This design was run with a modified .lib file in place of the original IHP SG13G2 PDK's. Gate delays, capacitances and power were changed (see the excerpt below), so these are not the results of the original IHP SG13G2. The PDK's .lef, .gds and wire RC files are unchanged.

<file path="src/rtl/mont_conv_stream.sv">
// ---------------------------------------------------------------------------
// mont_conv_stream
//
// Streaming Montgomery-domain converter for the NTT datapath.
//   in_mode = 0 : out = x * R mod Q      (into Montgomery form)
//   in_mode = 1 : out = x * R^-1 mod Q   (back to normal form)
// with R = 2^DATA_WIDTH. Both modes reuse one Montgomery reduction:
// mode 0 reduces x * (R^2 mod Q), mode 1 reduces x * 1.
//
// Pipeline (STAGES deep, fixed latency, global stall):
//   stage 0            : T  = x * k
//   stages 1..STAGES-2 : m  = (T * -Q^-1) mod R,  mq = m * Q   (then delay)
//   stage STAGES-1     : u  = (T + mq) / R, conditional subtract of Q
// With STAGES == 2 the reduction multiplies feed the last stage directly.
//
// Ports
//   clk, rst              clock, asynchronous active-high reset
//   in_valid/in_ready     input handshake (in_ready = !stall, combinational)
//   in_data, in_mode      coefficient and per-beat direction
//   out_valid/out_ready   output handshake
//   out_data              result in [0, Q), registered
//   out_last              high on every N-th output beat
//   busy                  any stage holds a valid beat
// ---------------------------------------------------------------------------
module mont_conv_stream #(
    parameter int          DATA_WIDTH = 23,
    parameter int unsigned Q          = 8380417,
    parameter int          STAGES     = 3,
    parameter int          N          = 256
) (
    input  logic                  clk,
    input  logic                  rst,
    input  logic                  in_valid,
    output logic                  in_ready,
    input  logic [DATA_WIDTH-1:0] in_data,
    input  logic                  in_mode,
    output logic                  out_valid,
    input  logic                  out_ready,
    output logic [DATA_WIDTH-1:0] out_data,
    output logic                  out_last,
    output logic                  busy
);

    localparam int TW  = 2 * DATA_WIDTH;      // product width
    localparam int SW  = TW + 1;              // T + m*Q needs one carry bit
    localparam int UW  = DATA_WIDTH + 1;      // (T + m*Q)/R < 2Q
    localparam int CW  = (N > 1) ? $clog2(N) : 1;
    localparam int MID = STAGES - 2;

    // R^2 mod Q by repeated doubling, so no wide intermediate is needed.
    function automatic logic [63:0] f_r2_mod_q();
        logic [63:0] r;
        r = 64'd1;
        for (int i = 0; i < 2 * DATA_WIDTH; i++) begin
            r = r << 1;
            if (r >= 64'(Q)) r = r - 64'(Q);
        end
        return r;
    endfunction

    // -Q^-1 mod 2^64 by Newton iteration; each step doubles the correct bits,
    // starting from 1 bit (Q odd), so six steps cover 64 bits.
    function automatic logic [63:0] f_neg_qinv();
        logic [63:0] inv;
        inv = 64'd1;
        for (int i = 0; i < 6; i++) begin
            inv = inv * (64'd2 - 64'(Q) * inv);
        end
        return ~inv + 64'd1;
    endfunction

    localparam logic [DATA_WIDTH-1:0] C2       = DATA_WIDTH'(f_r2_mod_q());
    localparam logic [DATA_WIDTH-1:0] QINV_NEG = DATA_WIDTH'(f_neg_qinv());
    localparam logic [UW-1:0]         Q_U      = UW'(Q);

    logic [STAGES-1:0]     r_valid;
    logic [TW-1:0]         r_t0;
    logic [DATA_WIDTH-1:0] r_out_data;
    logic [CW-1:0]         r_count;

    logic                  w_stall;
    logic                  w_out_xfer;
    logic [DATA_WIDTH-1:0] w_k;
    logic [DATA_WIDTH-1:0] w_m;
    logic [TW-1:0]         w_mq;
    logic [TW-1:0]         w_fin_t;
    logic [TW-1:0]         w_fin_mq;
    logic [SW-1:0]         w_sum;
    logic [UW-1:0]         w_u;
    logic [DATA_WIDTH-1:0] w_res;

    // Handshake: the whole pipe freezes only when the last stage cannot drain.
    assign w_stall    = r_valid[STAGES-1] && !out_ready;
    assign w_out_xfer = r_valid[STAGES-1] && out_ready;
    assign in_ready   = !w_stall;

    // Stage 0 operand: mode selects the constant multiplier per beat.
    assign w_k = in_mode ? DATA_WIDTH'(1) : C2;

    // Reduction multiplies; the DATA_WIDTH-bit product is exactly mod R.
    assign w_m  = DATA_WIDTH'(r_t0[DATA_WIDTH-1:0] * QINV_NEG);
    assign w_mq = TW'(w_m) * TW'(Q);

    // Last stage: T + m*Q is a multiple of R; the shift is exact.
    assign w_sum = SW'(w_fin_t) + SW'(w_fin_mq);
    assign w_u   = UW'(w_sum >> DATA_WIDTH);
    assign w_res = (w_u >= Q_U) ? DATA_WIDTH'(w_u - Q_U) : DATA_WIDTH'(w_u);

    // NOTE: sequential state uses non-blocking assignments so every register
    // samples pre-edge values and the shift order inside the block is irrelevant.
    always_ff @(posedge clk or posedge rst) begin
        if (rst) begin
            r_valid    <= '0;
            r_t0       <= '0;
            r_out_data <= '0;
            r_count    <= '0;
        end else begin
            if (!w_stall) begin
                // in_ready == !stall here, so in_valid is exactly "accepted".
                r_valid    <= {r_valid[STAGES-2:0], in_valid};
                r_t0       <= TW'(in_data) * TW'(w_k);
                r_out_data <= w_res;
            end
            if (w_out_xfer) begin
                r_count <= (r_count == CW'(N - 1)) ? '0 : r_count + CW'(1);
            end
        end
    end

    generate
        if (MID == 0) begin : g_no_mid
            assign w_fin_t  = r_t0;
            assign w_fin_mq = w_mq;
        end else begin : g_mid
            logic [TW-1:0] r_mid_t  [MID];
            logic [TW-1:0] r_mid_mq [MID];

            // NOTE: the small datapath arrays are reset too, so bubbles carry
            // zeros and out_data is deterministic right after reset.
            always_ff @(posedge clk or posedge rst) begin
                if (rst) begin
                    for (int i = 0; i < MID; i++) begin
                        r_mid_t[i]  <= '0;
                        r_mid_mq[i] <= '0;
                    end
                end else if (!w_stall) begin
                    r_mid_t[0]  <= r_t0;
                    r_mid_mq[0] <= w_mq;
                    for (int i = 1; i < MID; i++) begin
                        r_mid_t[i]  <= r_mid_t[i-1];
                        r_mid_mq[i] <= r_mid_mq[i-1];
                    end
                end
            end

            assign w_fin_t  = r_mid_t[MID-1];
            assign w_fin_mq = r_mid_mq[MID-1];
        end
    endgenerate

    assign out_valid = r_valid[STAGES-1];
    assign out_data  = r_out_data;
    assign out_last  = r_valid[STAGES-1] && (r_count == CW'(N - 1));
    assign busy      = |r_valid;

endmodule

</file>
<file path="config.mk">
export PLATFORM = ihp-sg13g2
export DESIGN_NAME = mont_conv_stream
export DESIGN_NICKNAME = d
export VERILOG_FILES = /design/src/rtl/mont_conv_stream.sv
export SDC_FILE = /design/constraint.sdc
export NUM_CORES = 2
export LEC_CHECK = 0
export BUFFER_PORTS_ARGS = -buffer_cell sg13g2_buf_4
export CAP_MARGIN = 10
export CORE_MARGIN = 20
export CORE_UTILIZATION = 40
export DETAILED_ROUTE_END_ITERATION = 12
export HOLD_SLACK_MARGIN = 0.03
export LIB_FILES = /design/modified/sg13g2_stdcell_typ_1p20V_25C.lib
export PLACE_DENSITY = 0.52
export SLEW_MARGIN = 20
export SYNTH_ARGS = -nofsm -noshare
export SYNTH_HDL_FRONTEND = slang
export SYNTH_SLANG_ARGS = --single-unit
</file>
<file path="constraint.sdc">
create_clock -name clk -period 11.18 [get_ports clk]
set_input_delay 2.236 -clock clk [delete_from_list [all_inputs] [get_ports clk]]
set_output_delay 2.236 -clock clk [all_outputs]
set_load 0.005 [all_outputs]
</file>
<file path="ihp-sg13g2_excerpts/config.mk">
# Excerpt of ihp-sg13g2/config.mk
# A value set with ?= is a default, which the design's own settings replace.
export DONT_USE_CELLS += \
sg13g2_lgcp_1 \
sg13g2_sighold \
sg13g2_slgcp_1 \
sg13g2_dfrbp_2
export IO_PLACER_V ?= Metal2
export IO_PLACER_H ?= Metal3
export CORE_MARGIN ?= 17.5
export PLACE_DENSITY ?= 0.65
export MIN_ROUTING_LAYER    ?= Metal2
export MAX_ROUTING_LAYER    ?= Metal5
</file>
<file path="ihp-sg13g2_excerpts/tech.lef">
# Excerpt of ihp-sg13g2/lef/sg13g2_tech.lef
LAYER Metal1
  TYPE ROUTING ;
  DIRECTION HORIZONTAL ;
  PITCH 0.42 ;
  WIDTH 0.16 ;
END Metal1
LAYER Metal2
  TYPE ROUTING ;
  DIRECTION VERTICAL ;
  PITCH 0.48 ;
  WIDTH 0.20 ;
END Metal2
LAYER Metal3
  TYPE ROUTING ;
  DIRECTION HORIZONTAL ;
  PITCH 0.42 ;
  WIDTH 0.20 ;
END Metal3
LAYER Metal4
  TYPE ROUTING ;
  DIRECTION VERTICAL ;
  PITCH 0.48 ;
  WIDTH 0.20 ;
END Metal4
LAYER Metal5
  TYPE ROUTING ;
  DIRECTION HORIZONTAL ;
  PITCH 0.42 ;
  WIDTH 0.20 ;
END Metal5
# Excerpt of ihp-sg13g2/lef/sg13g2_stdcell.lef
SITE CoreSite
  CLASS CORE ;
  SIZE 0.48 BY 3.78 ;
END CoreSite
</file>
<file path="ihp-sg13g2_excerpts/setRC.tcl">
# Excerpt of ihp-sg13g2/setRC.tcl
# Resistance in kohm and capacitance in pF, per um of wire. Final timing uses extracted values instead.
set_layer_rc -layer Metal2 -resistance 2.53519E-03 -capacitance 1.69121E-04
set_layer_rc -layer Metal3 -resistance 1.54329E-03 -capacitance 1.82832E-04
set_layer_rc -layer Metal4 -resistance 6.31424E-04 -capacitance 1.66454E-04
set_layer_rc -layer Metal5 -resistance 6.84051E-04 -capacitance 8.57431E-05
set_wire_rc -signal -resistance 2.07259E-03 -capacitance 1.73072E-04
set_wire_rc -clock -resistance 2.48603E-03 -capacitance 1.44812E-04
</file>
<file path="ihp-sg13g2_excerpts/modified/cells.lib">
/* Modified .lib (not the original IHP SG13G2 values) */
/* Excerpt of the modified library that the flow read. It holds, for a selection of cell families,
   the type with the most instances after synthesis. Some cells of the worst setup path after
   synthesis are included. Delay tables are given for some arcs of that path, cut to the rows and
   columns near its slews and loads. Where several tables fit an arc's edges, the slowest sets its
   delay; tables that set no delay on this path are left out. The other tables are samples, cut to
   their first index points. Other cells, attributes and tables are omitted. */
/* /design/modified/sg13g2_stdcell_typ_1p20V_25C.lib (modified) */
library (sg13g2_stdcell_typ_1p20V_25C) {
  delay_model : table_lookup;
  capacitive_load_unit (1,pf);
  leakage_power_unit : "1pW";
  time_unit : "1ns";
  voltage_unit : "1V";
  input_threshold_pct_fall : 50;
  input_threshold_pct_rise : 50;
  nom_voltage : 1.2;
  output_threshold_pct_fall : 50;
  output_threshold_pct_rise : 50;
  slew_lower_threshold_pct_fall : 20;
  slew_lower_threshold_pct_rise : 20;
  slew_upper_threshold_pct_fall : 80;
  slew_upper_threshold_pct_rise : 80;
  power_lut_template (POWER_7x7ds1) {
    variable_1 : input_transition_time;
    variable_2 : total_output_net_capacitance;
  }
  lu_table_template (TIMING_DELAY_7x7ds1) {
    variable_1 : input_net_transition;
    variable_2 : total_output_net_capacitance;
  }
  power_lut_template (passive_POWER_7x1ds1) {
    variable_1 : input_transition_time;
  }
  cell (sg13g2_a21oi_1) {
    area : 9.072;
    cell_leakage_power : 222.085;
    pin (Y) {
      direction : "output";
      function : "!((A1*A2)+B1)";
    }
    pin (A1) {
      direction : "input";
      capacitance : 0.00370712;
    }
    pin (A2) {
      direction : "input";
      capacitance : 0.00375087;
    }
    pin (B1) {
      direction : "input";
      capacitance : 0.0035403;
    }
  }
  cell (sg13g2_a221oi_1) {
    area : 14.5152;
    pin (Y) {
      direction : "output";
      function : "!((A1*A2)+(B1*B2)+C1)";
      timing () {
        related_pin : "B2";
        timing_sense : negative_unate;
        timing_type : combinational;
        when : "(A1 * !A2 * B1 * !C1)";
        cell_fall (TIMING_DELAY_7x7ds1) {
          index_1 ("0.0186, 0.0966");
          index_2 ("0.001, 0.0234");
          values ( \
            "0.0628572, 0.182142", \
            "0.100809, 0.229471" \
          );
        }
      }
    }
    pin (A1) {
      direction : "input";
      capacitance : 0.00364886;
    }
    pin (A2) {
      direction : "input";
      capacitance : 0.00369304;
    }
    pin (B1) {
      direction : "input";
      capacitance : 0.00359717;
    }
    pin (B2) {
      direction : "input";
      capacitance : 0.00371533;
    }
    pin (C1) {
      direction : "input";
      capacitance : 0.00351276;
    }
  }
  cell (sg13g2_and2_1) {
    area : 9.072;
    cell_leakage_power : 297.238;
    pin (X) {
      direction : "output";
      function : "(A*B)";
      timing () {
        related_pin : "A";
        timing_sense : positive_unate;
        timing_type : combinational;
        cell_rise (TIMING_DELAY_7x7ds1) {
          index_1 ("0.0186, 0.0966");
          index_2 ("0.001, 0.0234");
          values ( \
            "0.0550269, 0.112118", \
            "0.0817444, 0.139643" \
          );
        }
      }
    }
    pin (A) {
      direction : "input";
      capacitance : 0.00279682;
    }
    pin (B) {
      direction : "input";
      capacitance : 0.00278973;
    }
  }
  cell (sg13g2_buf_1) {
    area : 7.2576;
    cell_leakage_power : 188.642;
    pin (X) {
      direction : "output";
      function : "A";
      timing () {
        related_pin : "A";
        timing_sense : positive_unate;
        timing_type : combinational;
        cell_rise (TIMING_DELAY_7x7ds1) {
          index_1 ("0.0186, 0.0966, 0.174, 0.3294");
          index_2 ("0.0234, 0.039");
          values ( \
            "0.0899457, 0.123935", \
            "0.116398, 0.150443", \
            "0.133208, 0.167188", \
            "0.158109, 0.192025" \
          );
        }
      }
    }
    pin (A) {
      direction : "input";
      capacitance : 0.00215022;
    }
  }
  cell (sg13g2_dfrbpq_1) {
    area : 48.9888;
    cell_leakage_power : 1097.61;
    pin (Q) {
      direction : "output";
      function : "IQ";
      timing () {
        related_pin : "CLK";
        timing_sense : non_unate;
        timing_type : rising_edge;
        cell_rise (TIMING_DELAY_7x7ds1) {
          index_1 ("0.0186, 0.0966");
          index_2 ("0.001, 0.0234");
          values ( \
            "0.200079, 0.283592", \
            "0.24817, 0.332419" \
          );
        }
      }
    }
    pin (CLK) {
      direction : "input";
      capacitance : 0.0034898;
      internal_power () {
        rise_power (passive_POWER_7x1ds1) {
          index_1 ("0.0186, 0.0966");
          values ( \
            "0.0127038, 0.0122596" \
          );
        }
      }
    }
    pin (D) {
      direction : "input";
      capacitance : 0.00178872;
    }
    pin (RESET_B) {
      direction : "input";
      capacitance : 0.00640919;
    }
    ff (IQ,IQN) {
      clear : "RESET_B'";
      clocked_on : "CLK";
      next_state : "D";
    }
  }
  cell (sg13g2_inv_1) {
    area : 5.4432;
    cell_leakage_power : 104.585;
    pin (Y) {
      direction : "output";
      function : "!(A)";
      timing () {
        related_pin : "A";
        timing_sense : negative_unate;
        timing_type : combinational;
        cell_fall (TIMING_DELAY_7x7ds1) {
          index_1 ("0.0966, 0.174");
          index_2 ("0.001, 0.0234, 0.039");
          values ( \
            "0.0472242, 0.140241, 0.185024", \
            "0.0599841, 0.180755, 0.233445" \
          );
        }
      }
    }
    pin (A) {
      direction : "input";
      capacitance : 0.00309685;
    }
  }
  cell (sg13g2_mux2_1) {
    area : 18.144;
    cell_leakage_power : 413.85;
    pin (X) {
      direction : "output";
      function : "(!S*A0)+(S*A1)";
      timing () {
        related_pin : "A0";
        timing_sense : positive_unate;
        timing_type : combinational;
        cell_rise (TIMING_DELAY_7x7ds1) {
          index_1 ("0.0186, 0.0966, 0.174");
          index_2 ("0.001, 0.0234, 0.039");
          values ( \
            "0.109645, 0.207655, 0.269261", \
            "0.158932, 0.257404, 0.319144", \
            "0.192472, 0.292183, 0.354121" \
          );
        }
      }
    }
    pin (A0) {
      direction : "input";
      capacitance : 0.00250249;
    }
    pin (A1) {
      direction : "input";
      capacitance : 0.00259615;
    }
    pin (S) {
      direction : "input";
      capacitance : 0.00454528;
    }
  }
  cell (sg13g2_nand2_1) {
    area : 7.2576;
    cell_leakage_power : 139.742;
    pin (Y) {
      direction : "output";
      function : "!(A*B)";
      timing () {
        related_pin : "A";
        timing_sense : negative_unate;
        timing_type : combinational;
        cell_rise (TIMING_DELAY_7x7ds1) {
          index_1 ("0.0186, 0.0966");
          index_2 ("0.001, 0.0234");
          values ( \
            "0.0236267, 0.0903347", \
            "0.0454538, 0.134694" \
          );
        }
      }
    }
    pin (A) {
      direction : "input";
      capacitance : 0.00265506;
    }
    pin (B) {
      direction : "input";
      capacitance : 0.00273987;
    }
  }
  cell (sg13g2_nor2_1) {
    area : 7.2576;
    cell_leakage_power : 203.992;
    pin (Y) {
      direction : "output";
      function : "!(A+B)";
      timing () {
        related_pin : "B";
        timing_sense : negative_unate;
        timing_type : combinational;
        cell_rise (TIMING_DELAY_7x7ds1) {
          index_1 ("0.0186, 0.0966, 0.174");
          index_2 ("0.001, 0.0234");
          values ( \
            "0.030836, 0.146059", \
            "0.0507369, 0.176774", \
            "0.0614866, 0.205711" \
          );
        }
      }
    }
    pin (A) {
      direction : "input";
      capacitance : 0.00386166;
    }
    pin (B) {
      direction : "input";
      capacitance : 0.00370721;
    }
  }
  cell (sg13g2_o21ai_1) {
    area : 9.072;
    cell_leakage_power : 306.469;
    pin (Y) {
      direction : "output";
      function : "!((A1+A2)*B1)";
      timing () {
        related_pin : "B1";
        timing_sense : negative_unate;
        timing_type : combinational;
        when : "(!A1 * A2)";
        cell_fall (TIMING_DELAY_7x7ds1) {
          index_1 ("0.0186, 0.0966, 0.174, 0.3294");
          index_2 ("0.001, 0.0234");
          values ( \
            "0.0360284, 0.147997", \
            "0.0605561, 0.194588", \
            "0.0735807, 0.234416", \
            "0.0902446, 0.295833" \
          );
        }
      }
      internal_power () {
        related_pin : "B1";
        rise_power (POWER_7x7ds1) {
          index_1 ("0.0186, 0.0966");
          index_2 ("0.001, 0.0234, 0.039");
          values ( \
            "0.00184697, 0.00240706, 0.00239875", \
            "0.00167971, 0.00214965, 0.00219215" \
          );
        }
      }
    }
    pin (A1) {
      direction : "input";
      capacitance : 0.00340527;
    }
    pin (A2) {
      direction : "input";
      capacitance : 0.00337401;
    }
    pin (B1) {
      direction : "input";
      capacitance : 0.00324173;
    }
  }
  cell (sg13g2_or2_1) {
    area : 9.072;
    cell_leakage_power : 191.875;
    pin (X) {
      direction : "output";
      function : "(A+B)";
    }
    pin (A) {
      direction : "input";
      capacitance : 0.00264156;
    }
    pin (B) {
      direction : "input";
      capacitance : 0.00245792;
    }
  }
  cell (sg13g2_or4_1) {
    area : 14.5152;
    pin (X) {
      direction : "output";
      function : "(A+B+C+D)";
      timing () {
        related_pin : "D";
        timing_sense : positive_unate;
        timing_type : combinational;
        cell_fall (TIMING_DELAY_7x7ds1) {
          index_1 ("0.0186, 0.0966");
          index_2 ("0.001, 0.0234, 0.039");
          values ( \
            "0.150567, 0.24336, 0.288188", \
            "0.178236, 0.271408, 0.31583" \
          );
        }
      }
    }
    pin (A) {
      direction : "input";
      capacitance : 0.002769;
    }
    pin (B) {
      direction : "input";
      capacitance : 0.00267195;
    }
    pin (C) {
      direction : "input";
      capacitance : 0.0026369;
    }
    pin (D) {
      direction : "input";
      capacitance : 0.00254905;
    }
  }
  cell (sg13g2_xnor2_1) {
    area : 14.5152;
    cell_leakage_power : 383.691;
    pin (Y) {
      direction : "output";
      function : "!(A^B)";
      internal_power () {
        related_pin : "B";
        rise_power (POWER_7x7ds1) {
          index_1 ("0.0186, 0.0966");
          index_2 ("0.001, 0.0234");
          values ( \
            "0.0104206, 0.0103773", \
            "0.00997889, 0.0101854" \
          );
        }
      }
    }
    pin (A) {
      direction : "input";
      capacitance : 0.00500339;
    }
    pin (B) {
      direction : "input";
      capacitance : 0.0045286;
    }
  }
  cell (sg13g2_xor2_1) {
    area : 14.5152;
    pin (X) {
      direction : "output";
      function : "(A^B)";
      timing () {
        related_pin : "B";
        timing_sense : positive_unate;
        timing_type : combinational;
        when : "!A";
        cell_rise (TIMING_DELAY_7x7ds1) {
          index_1 ("0.0966, 0.174");
          index_2 ("0.001, 0.0234");
          values ( \
            "0.141214, 0.314992", \
            "0.169532, 0.343411" \
          );
        }
      }
    }
    pin (A) {
      direction : "input";
      capacitance : 0.00511329;
    }
    pin (B) {
      direction : "input";
      capacitance : 0.00457069;
    }
  }
}
</file>
(results with the modified .lib)
* After elaboration in Yosys (flattened, before gate mapping)
Index checks and enable logic that the tools add are counted. Widths: inputs -> output; s select.
Word-level totals: flip-flop bits (word level) 172, input port bits 28, output and inout bits 27, word-level logic and storage cells 23
Cells by class: $add $sub $neg 3, $mul 3, $lt $le $gt $ge 1, eq/ne operators 1, multiplexer cells 3, reductions and logical operators 6
Operators with widths (number):
- $add 46x46->47 | 1
- $mul 23x23->46 const B | 1
- $mul 23x16->39 | 1
- $ge 24x23->1 const B | 1
- $mul 23x15->23 const B | 1
- $mux 23 | 1
- $sub 23x23->23 const B | 1
- $mux 16 | 1
- $add 8x1->8 const B | 1
- $eq 8x8->1 const B | 1
- $mux 8 | 1
- $logic_and 1x1->1 | 3
- $reduce_or 3->1 | 1
- $logic_not 1->1 | 2

* Logic depth before layout (Yosys ltp)
depth in word-level cells 3, gate-level depth with buffers 56, depth with buffers taken out 37

* Worst setup path after synthesis
No wires, ideal clock.
kind input -> register, start point input in_data[7], end point register r_t0[34], setup time 0.164 ns, data arrival time 7.498 ns, required time 11.016 ns, path slack 3.518 ns, cell stages on the path 36, path buffers 4, cell sequence buf_1 > buf_1 > inv_1 > o21ai_1 > o21ai_1 > xnor2_1 > nor2_1 > xor2_1 > xnor2_1 > xnor2_1 > xor2_1 > xnor2_1 > xnor2_1 > or3_1 > a21oi_1 > buf_1 > a221oi_1 > or2_1 > nor4_1 > o21ai_1 > o21ai_1 > nand2_1 > nand2_1 > nand2b_1 > a221oi_1 > or4_1 > buf_1 > a221oi_1 > a21oi_1 > a21oi_1 > a21oi_1 > a21oi_1 > a21oi_1 > o21ai_1 > xor2_1 > o21ai_1
Between the ends: word-level cells in the longest chain between the ends 1
RTL lines:
- start, declared | RTL line 35 | input logic [DATA_WIDTH-1:0] in_data,
- $mul 23x16->39 | RTL line 121 | r_t0 <= TW'(in_data) * TW'(w_k);
- end signal, assigned | RTL line 121
- end, declared | RTL line 77 | logic [TW-1:0] r_t0;
Every way passes these cells. A chain may end at the register's enable or synchronous reset.

* Final worst setup path
start point register r_t0[6], end point register g_mid.r_mid_mq[43] (netlist name)
Between the ends: word-level cells in the longest chain between the ends 2
RTL lines:
- $mul 23x15->23 | RTL line 101 | assign w_m = DATA_WIDTH'(r_t0[DATA_WIDTH-1:0] * QINV_NEG);
- $mul 23x23->46 | RTL line 102 | assign w_mq = TW'(w_m) * TW'(Q);
- end signal, assigned by index | RTL line 151 | r_mid_mq[i] <= r_mid_mq[i-1];
- end, declared | RTL line 136 | logic [TW-1:0] r_mid_mq [MID];
Every way passes these cells.

* The excerpt's cells in the synthesized netlist
Cells by type:
- xnor2_1 | number 799, total area 11597.6 sq um
- nor2_1 | number 639, total area 4637.6 sq um
- buf_1 | number 626, total area 4543.3 sq um
- o21ai_1 | number 621, total area 5633.7 sq um
- nand2_1 | number 618, total area 4485.2 sq um
- a21oi_1 | number 496, total area 4499.7 sq um
- xor2_1 | number 252, total area 3657.8 sq um
- and2_1 | number 177, total area 1605.7 sq um
- inv_1 | number 162, total area 881.8 sq um
- dfrbpq_1 | number 157, total area 7691.2 sq um
- or2_1 | number 126, total area 1143.1 sq um
- a221oi_1 | number 115, total area 1669.2 sq um
- mux2_1 | number 90, total area 1633.0 sq um
- or4_1 | number 9, total area 130.6 sq um
- types not in the excerpt (25) | number 1085, total area 11453.4 sq um
- all cells | number 5972, total area 65263.1 sq um

* Worst setup path after synthesis, arc by arc
No wires, ideal clock.
Start of the path: kind input -> register, arrival at the input port 2.2360 ns
Arcs:
- buf_1 | pins A -> X, edges rise -> rise, input transition 0.0000 ns, load capacitance 0.0288 pF, cell delay 0.0954 ns, arrival at the output 2.3314 ns
- buf_1 | pins A -> X, edges rise -> rise, input transition 0.0977 ns, load capacitance 0.0331 pF, cell delay 0.1377 ns, arrival at the output 2.4691 ns
- inv_1 | pins A -> Y, edges rise -> fall, input transition 0.1114 ns, load capacitance 0.0255 pF, cell delay 0.1542 ns, arrival at the output 2.6233 ns
- o21ai_1 | pins A2 -> Y, edges fall -> rise, input transition 0.1169 ns, load capacitance 0.0033 pF, cell delay 0.1307 ns, arrival at the output 2.7540 ns
- o21ai_1 | pins B1 -> Y, edges rise -> fall, input transition 0.0990 ns, load capacitance 0.0045 pF, cell delay 0.0821 ns, arrival at the output 2.8361 ns
- xnor2_1 | pins B -> Y, edges fall -> fall, input transition 0.0651 ns, load capacitance 0.0036 pF, cell delay 0.1355 ns, arrival at the output 2.9716 ns
- nor2_1 | pins B -> Y, edges fall -> rise, input transition 0.0687 ns, load capacitance 0.0204 pF, cell delay 0.1495 ns, arrival at the output 3.1210 ns
- xor2_1 | pins A -> X, edges rise -> rise, input transition 0.1617 ns, load capacitance 0.0112 pF, cell delay 0.2530 ns, arrival at the output 3.3740 ns
- xnor2_1 | pins A -> Y, edges rise -> rise, input transition 0.1719 ns, load capacitance 0.0125 pF, cell delay 0.2318 ns, arrival at the output 3.6058 ns
- xnor2_1 | pins A -> Y, edges rise -> rise, input transition 0.1908 ns, load capacitance 0.0117 pF, cell delay 0.2304 ns, arrival at the output 3.8361 ns
- xor2_1 | pins A -> X, edges rise -> rise, input transition 0.1854 ns, load capacitance 0.0046 pF, cell delay 0.2092 ns, arrival at the output 4.0453 ns
- xnor2_1 | pins B -> Y, edges rise -> rise, input transition 0.1061 ns, load capacitance 0.0116 pF, cell delay 0.1927 ns, arrival at the output 4.2380 ns
- [... 12 more ...]
- a221oi_1 | pins B2 -> Y, edges rise -> fall, input transition 0.0479 ns, load capacitance 0.0024 pF, cell delay 0.0850 ns, arrival at the output 5.8982 ns
- or4_1 | pins D -> X, edges fall -> fall, input transition 0.0882 ns, load capacitance 0.0021 pF, cell delay 0.1799 ns, arrival at the output 6.0781 ns
- buf_1 | pins A -> X, edges fall -> fall, input transition 0.0422 ns, load capacitance 0.0202 pF, cell delay 0.0860 ns, arrival at the output 6.1641 ns
- a221oi_1 | pins B2 -> Y, edges fall -> rise, input transition 0.0552 ns, load capacitance 0.0087 pF, cell delay 0.2392 ns, arrival at the output 6.4033 ns
- a21oi_1 | pins A1 -> Y, edges rise -> fall, input transition 0.2242 ns, load capacitance 0.0037 pF, cell delay 0.1405 ns, arrival at the output 6.5438 ns
- a21oi_1 | pins A2 -> Y, edges fall -> rise, input transition 0.0965 ns, load capacitance 0.0084 pF, cell delay 0.1612 ns, arrival at the output 6.7050 ns
- a21oi_1 | pins A2 -> Y, edges rise -> fall, input transition 0.1271 ns, load capacitance 0.0037 pF, cell delay 0.1172 ns, arrival at the output 6.8222 ns
- a21oi_1 | pins A2 -> Y, edges fall -> rise, input transition 0.0775 ns, load capacitance 0.0120 pF, cell delay 0.1800 ns, arrival at the output 7.0022 ns
- a21oi_1 | pins A1 -> Y, edges rise -> fall, input transition 0.1698 ns, load capacitance 0.0032 pF, cell delay 0.1236 ns, arrival at the output 7.1258 ns
- o21ai_1 | pins A2 -> Y, edges fall -> rise, input transition 0.0825 ns, load capacitance 0.0046 pF, cell delay 0.1287 ns, arrival at the output 7.2545 ns
- xor2_1 | pins B -> X, edges rise -> rise, input transition 0.1068 ns, load capacitance 0.0036 pF, cell delay 0.1648 ns, arrival at the output 7.4194 ns
- o21ai_1 | pins A2 -> Y, edges rise -> fall, input transition 0.0982 ns, load capacitance 0.0018 pF, cell delay 0.0786 ns, arrival at the output 7.4980 ns
End of the path: data arrival time 7.4980 ns, required time 11.0156 ns, path slack 3.5177 ns

(results with the modified .lib)
==> flow_summary.rst <==
.. list-table::
   :header-rows: 1

   * - Metric
     - Value
   * - Run status
     - complete, but fails checks
   * - Violations in the final reports
     - max-fanout violations
   * - Aggregate global routing overflow
     - 0
   * - FP Rows
     - 106
   * - Worst endpoint required time
     - 11.23 ns
   * - Fin crit share
     - between 90% and 100%
   * - Number of setup violations in the final report
     - 0
   * - Average vias per placed instance
     - 6.60
   * - Worst Clk Skew
     - 0.0231 ns
   * - Filler-free cell count of the finished design
     - 5,742
   * - Clock Latency Late Sink
     - 0.23 ns
   * - Post-CTS clock slew at the launch and capture registers of the worst setup and hold paths
     - around 0.02 ns
   * - Shortest period the worst path allows
     - between 10 and 15 ns
   * - Pin count of the biggest net entering global routing
     - 17
   * - Clock buffers created by TritonCTS
     - 49
   * - TritonCTS clock tree
     - built
   * - Initial antenna violation count
     - 0
   * - Minimum setup slack among reg-to-reg paths
     - around 1.0 ns
   * - Max_cap viols
     - 0
   * - Fraction of the yosys area taken by sequential cells
     - 11.8%
   * - Routed len/inst
     - between 20 and 30 um
   * - Aggregate negative setup slack
     - 0 ns
   * - Post-synth net total
     - around 6,000
   * - Starting utilization of the core area
     - 40.4%
   * - Overall Global Routing Usage
     - 10.3%
   * - CP Max Fanout
     - 8
   * - Final weighted congestion of routability-driven global placement
     - 0.519
   * - Slowest stage cell, crit path
     - sg13g2_xor2_1
   * - Buffer type at the clock tree root
     - sg13g2_buf_16
   * - Endpoint class of the critical path
     - flop
   * - Distinct cells, synth
     - 39
   * - Dominant register cell in the synthesized netlist
     - sg13g2_dfrbpq_1
   * - Fin. Hold Viols
     - 0
   * - Beginning of the critical path
     - r_t0[6]
   * - Cells after DPL
     - about 5,700
   * - Number of nets with antenna violations after detailed routing
     - 0
   * - Fraction of final layout cells with drive strength greater than 1
     - under 10%
   * - Worst reg2reg path endpoint
     - g_mid.r_mid_mq[43]
   * - Global-route wire length before repair
     - around 250,000 um
   * - Worst hold endpoint
     - r_t0[23]
   * - Total number of clock tree sinks
     - 157
   * - Worst Setup Path Type
     - reg -> reg
   * - Mean Syn Cell Area
     - approximately 11 um^2
   * - Worst slew margin
     - between 60% and 70%
   * - Num ports
     - 55
   * - Area added between synthesis and finish
     - 0.423%
   * - DRC violation total after the first TritonRoute iteration
     - between 2,000 and 2,500
   * - Post-detailed-placement half-perimeter wirelength
     - 137,000 um
   * - Data arrival time of the critical path
     - 10.21 ns
   * - Diodes inserted
     - 0
   * - Number of cells on the worst reg-to-reg path
     - 34
   * - Count of nets after finishing
     - a little under 6,000
   * - Post-CTS Setup Bufs
     - 0
   * - Max Slew Vio Count
     - 0
   * - Number of global-route vias before repair
     - 36,700
   * - Total die area
     - 0.197 mm^2
   * - Yosys warning count
     - 1
   * - Startpoint class of the critical path
     - flop
   * - Number of H-tree branching levels
     - 5
   * - Post-cts resize count
     - 0
   * - Total routed wirelength
     - around 160,000 um
   * - Max incr delay on CP
     - 0.80 ns
   * - Routed length on Metal4
     - 7100 um
   * - Highest-count cells in the layout ignoring fill and taps
     - 799 x sg13g2_xnor2_1, 639 x sg13g2_nor2_1, 621 x sg13g2_o21ai_1
   * - Final cell utilization of the core
     - between 40 and 50%
   * - Number of buffers inserted for hold repair after clock tree synthesis
     - 0
   * - Via Count
     - approximately 38,000
   * - Pins over their fanout limit
     - 1
   * - Start point of the worst min-delay path
     - r_t0[23]
   * - Most common cell after layout, fill and taps aside
     - sg13g2_xnor2_1
   * - Tap Count
     - 0
   * - Number of buffers between clock root and the deepest sink
     - 3
   * - Worst slew pin tran
     - approximately 0.87 ns
   * - Netlist Area Pre-Place
     - approximately 0.065 mm^2
   * - Vertical die dimension
     - roughly 440 um
   * - CP bufs+invs
     - 1
   * - DRC
     - 0
   * - Gate count after technology mapping
     - 5,972
   * - Setup repair after global routing missed its margin
     - no
   * - DIE WIDTH
     - around 440 um
   * - Detailed Routing Iterations Pass 1
     - 5
   * - Seq cells post-synth
     - between 150 and 200
   * - Family with the most delay on the worst path
     - XOR/XNOR gates
   * - Maximum achievable frequency
     - between 90 and 100 MHz
   * - Most used cell along the critical path
     - sg13g2_xnor2_1
   * - Total routed wire length on the Metal2 layer
     - 80,000 um
   * - Core region area
     - 0.162 mm^2
   * - Port Buf Inserts
     - 54
   * - Worst Hold Class
     - reg -> reg
   * - Number of stages on the worst hold path
     - 2
   * - Detailed-routed wire length on Metal3
     - around 74,000 um
   * - Worst r2r src
     - r_t0[6]
## state kept, by name, indices dropped and copies added (netlist names)
register        count
g_mid.r_mid_mq     46
g_mid.r_mid_t      38
out_data           23
r_count             8
r_t0               39
r_valid             3
## tightest hold or removal path, stage by stage (launching register included)
cell and delay (ns):
sg13g2_dfrbpq_1 0.22, sg13g2_nand2_1 0.04, sg13g2_o21ai_1 0.05
## worst max-delay path by stage
| stage | to | slack, ns | cells past startpoint |
|---|---|---|---|
| 6_report | g_mid.r_mid_mq[43] | 1.02 | 34 |
| 5_1_grt | g_mid.r_mid_mq[44] | 0.08 | 35 |
| 4_1_cts | g_mid.r_mid_mq[45] | 1.15 | 32 |
| 3_5_place_dp | g_mid.r_mid_mq[43] | 1.23 | 33 |
| 3_3_place_gp | g_mid.r_mid_mq[40] | 1.37 | 38 |
| 2_1_floorplan | r_t0[34] | 3.52 | 36 |
## per-stage QoR
stage	cell area [um^2]	worst slack, ns	hold slack, ns
after floorplan	65300	3.52	0.331
after global placement	63300	1.37	0.344
after detailed placement	63300	1.23	0.350
after CTS	65500	1.15	0.356
after global routing	65500	0.0788	0.366
final	65500	1.02	0.350
## cell families after synthesis
group	synth area share, %
multiplexers	2.56
AND/OR/NAND/NOR	29.6
XOR/XNOR	23.4
AO/OA/AOI/OAI	22.8
buffers and inverters	9.88
flip-flops	11.8
## Yosys cell counts, types with 2 or more instances
master | n | area, um^2
sg13g2_a21o_1 | 125 | 1590
sg13g2_a21oi_1 | 496 | 4500
sg13g2_a21oi_2 | 14 | 203
sg13g2_a221oi_1 | 115 | 1670
sg13g2_a22oi_1 | 119 | 1290
sg13g2_and2_1 | 177 | 1610
sg13g2_and3_1 | 40 | 508
sg13g2_and4_1 | 13 | 189
sg13g2_buf_1 | 626 | 4540
sg13g2_buf_2 | 66 | 599
sg13g2_buf_4 | 19 | 276
sg13g2_buf_8 | 5 | 118
sg13g2_dfrbpq_1 | 157 | 7690
sg13g2_inv_1 | 162 | 882
sg13g2_inv_4 | 2 | 21.8
sg13g2_mux2_1 | 90 | 1630
sg13g2_nand2_1 | 618 | 4490
sg13g2_nand2_2 | 3 | 32.7
sg13g2_nand2b_1 | 134 | 1220
sg13g2_nand3_1 | 147 | 1330
sg13g2_nand3b_1 | 30 | 381
sg13g2_nand4_1 | 41 | 446
sg13g2_nor2_1 | 639 | 4640
sg13g2_nor2_2 | 5 | 54.4
sg13g2_nor2b_1 | 120 | 1090
sg13g2_nor3_1 | 125 | 1130
sg13g2_nor3_2 | 2 | 32.7
sg13g2_nor4_1 | 23 | 250
sg13g2_o21ai_1 | 621 | 5630
sg13g2_or2_1 | 126 | 1140
sg13g2_or3_1 | 47 | 597
sg13g2_or4_1 | 9 | 131
sg13g2_xnor2_1 | 799 | 11600
sg13g2_xor2_1 | 252 | 3660
## cell type report
class                           count  area, um^2
Clock buffer                       52        2270
Fill cell                       10700       96200
Inverter                          165         911
Multi-Input combinational cell   4934       51100
Sequential cell                   157        7690
Timing Repair Buffer              434        3550
## metal layers
layer	vias to the layer above	global-route usage, %	share of wire [%]
Metal5	-	0	0.11
Metal4	32	0.182	4.4
Metal3	1076	17.3	46
Metal2	17400	24.5	50
Metal1	19400	-	-
Power is left out: the tool's default activity adds up to more than one toggle a clock period on the data nets, which glitch-free logic cannot reach.
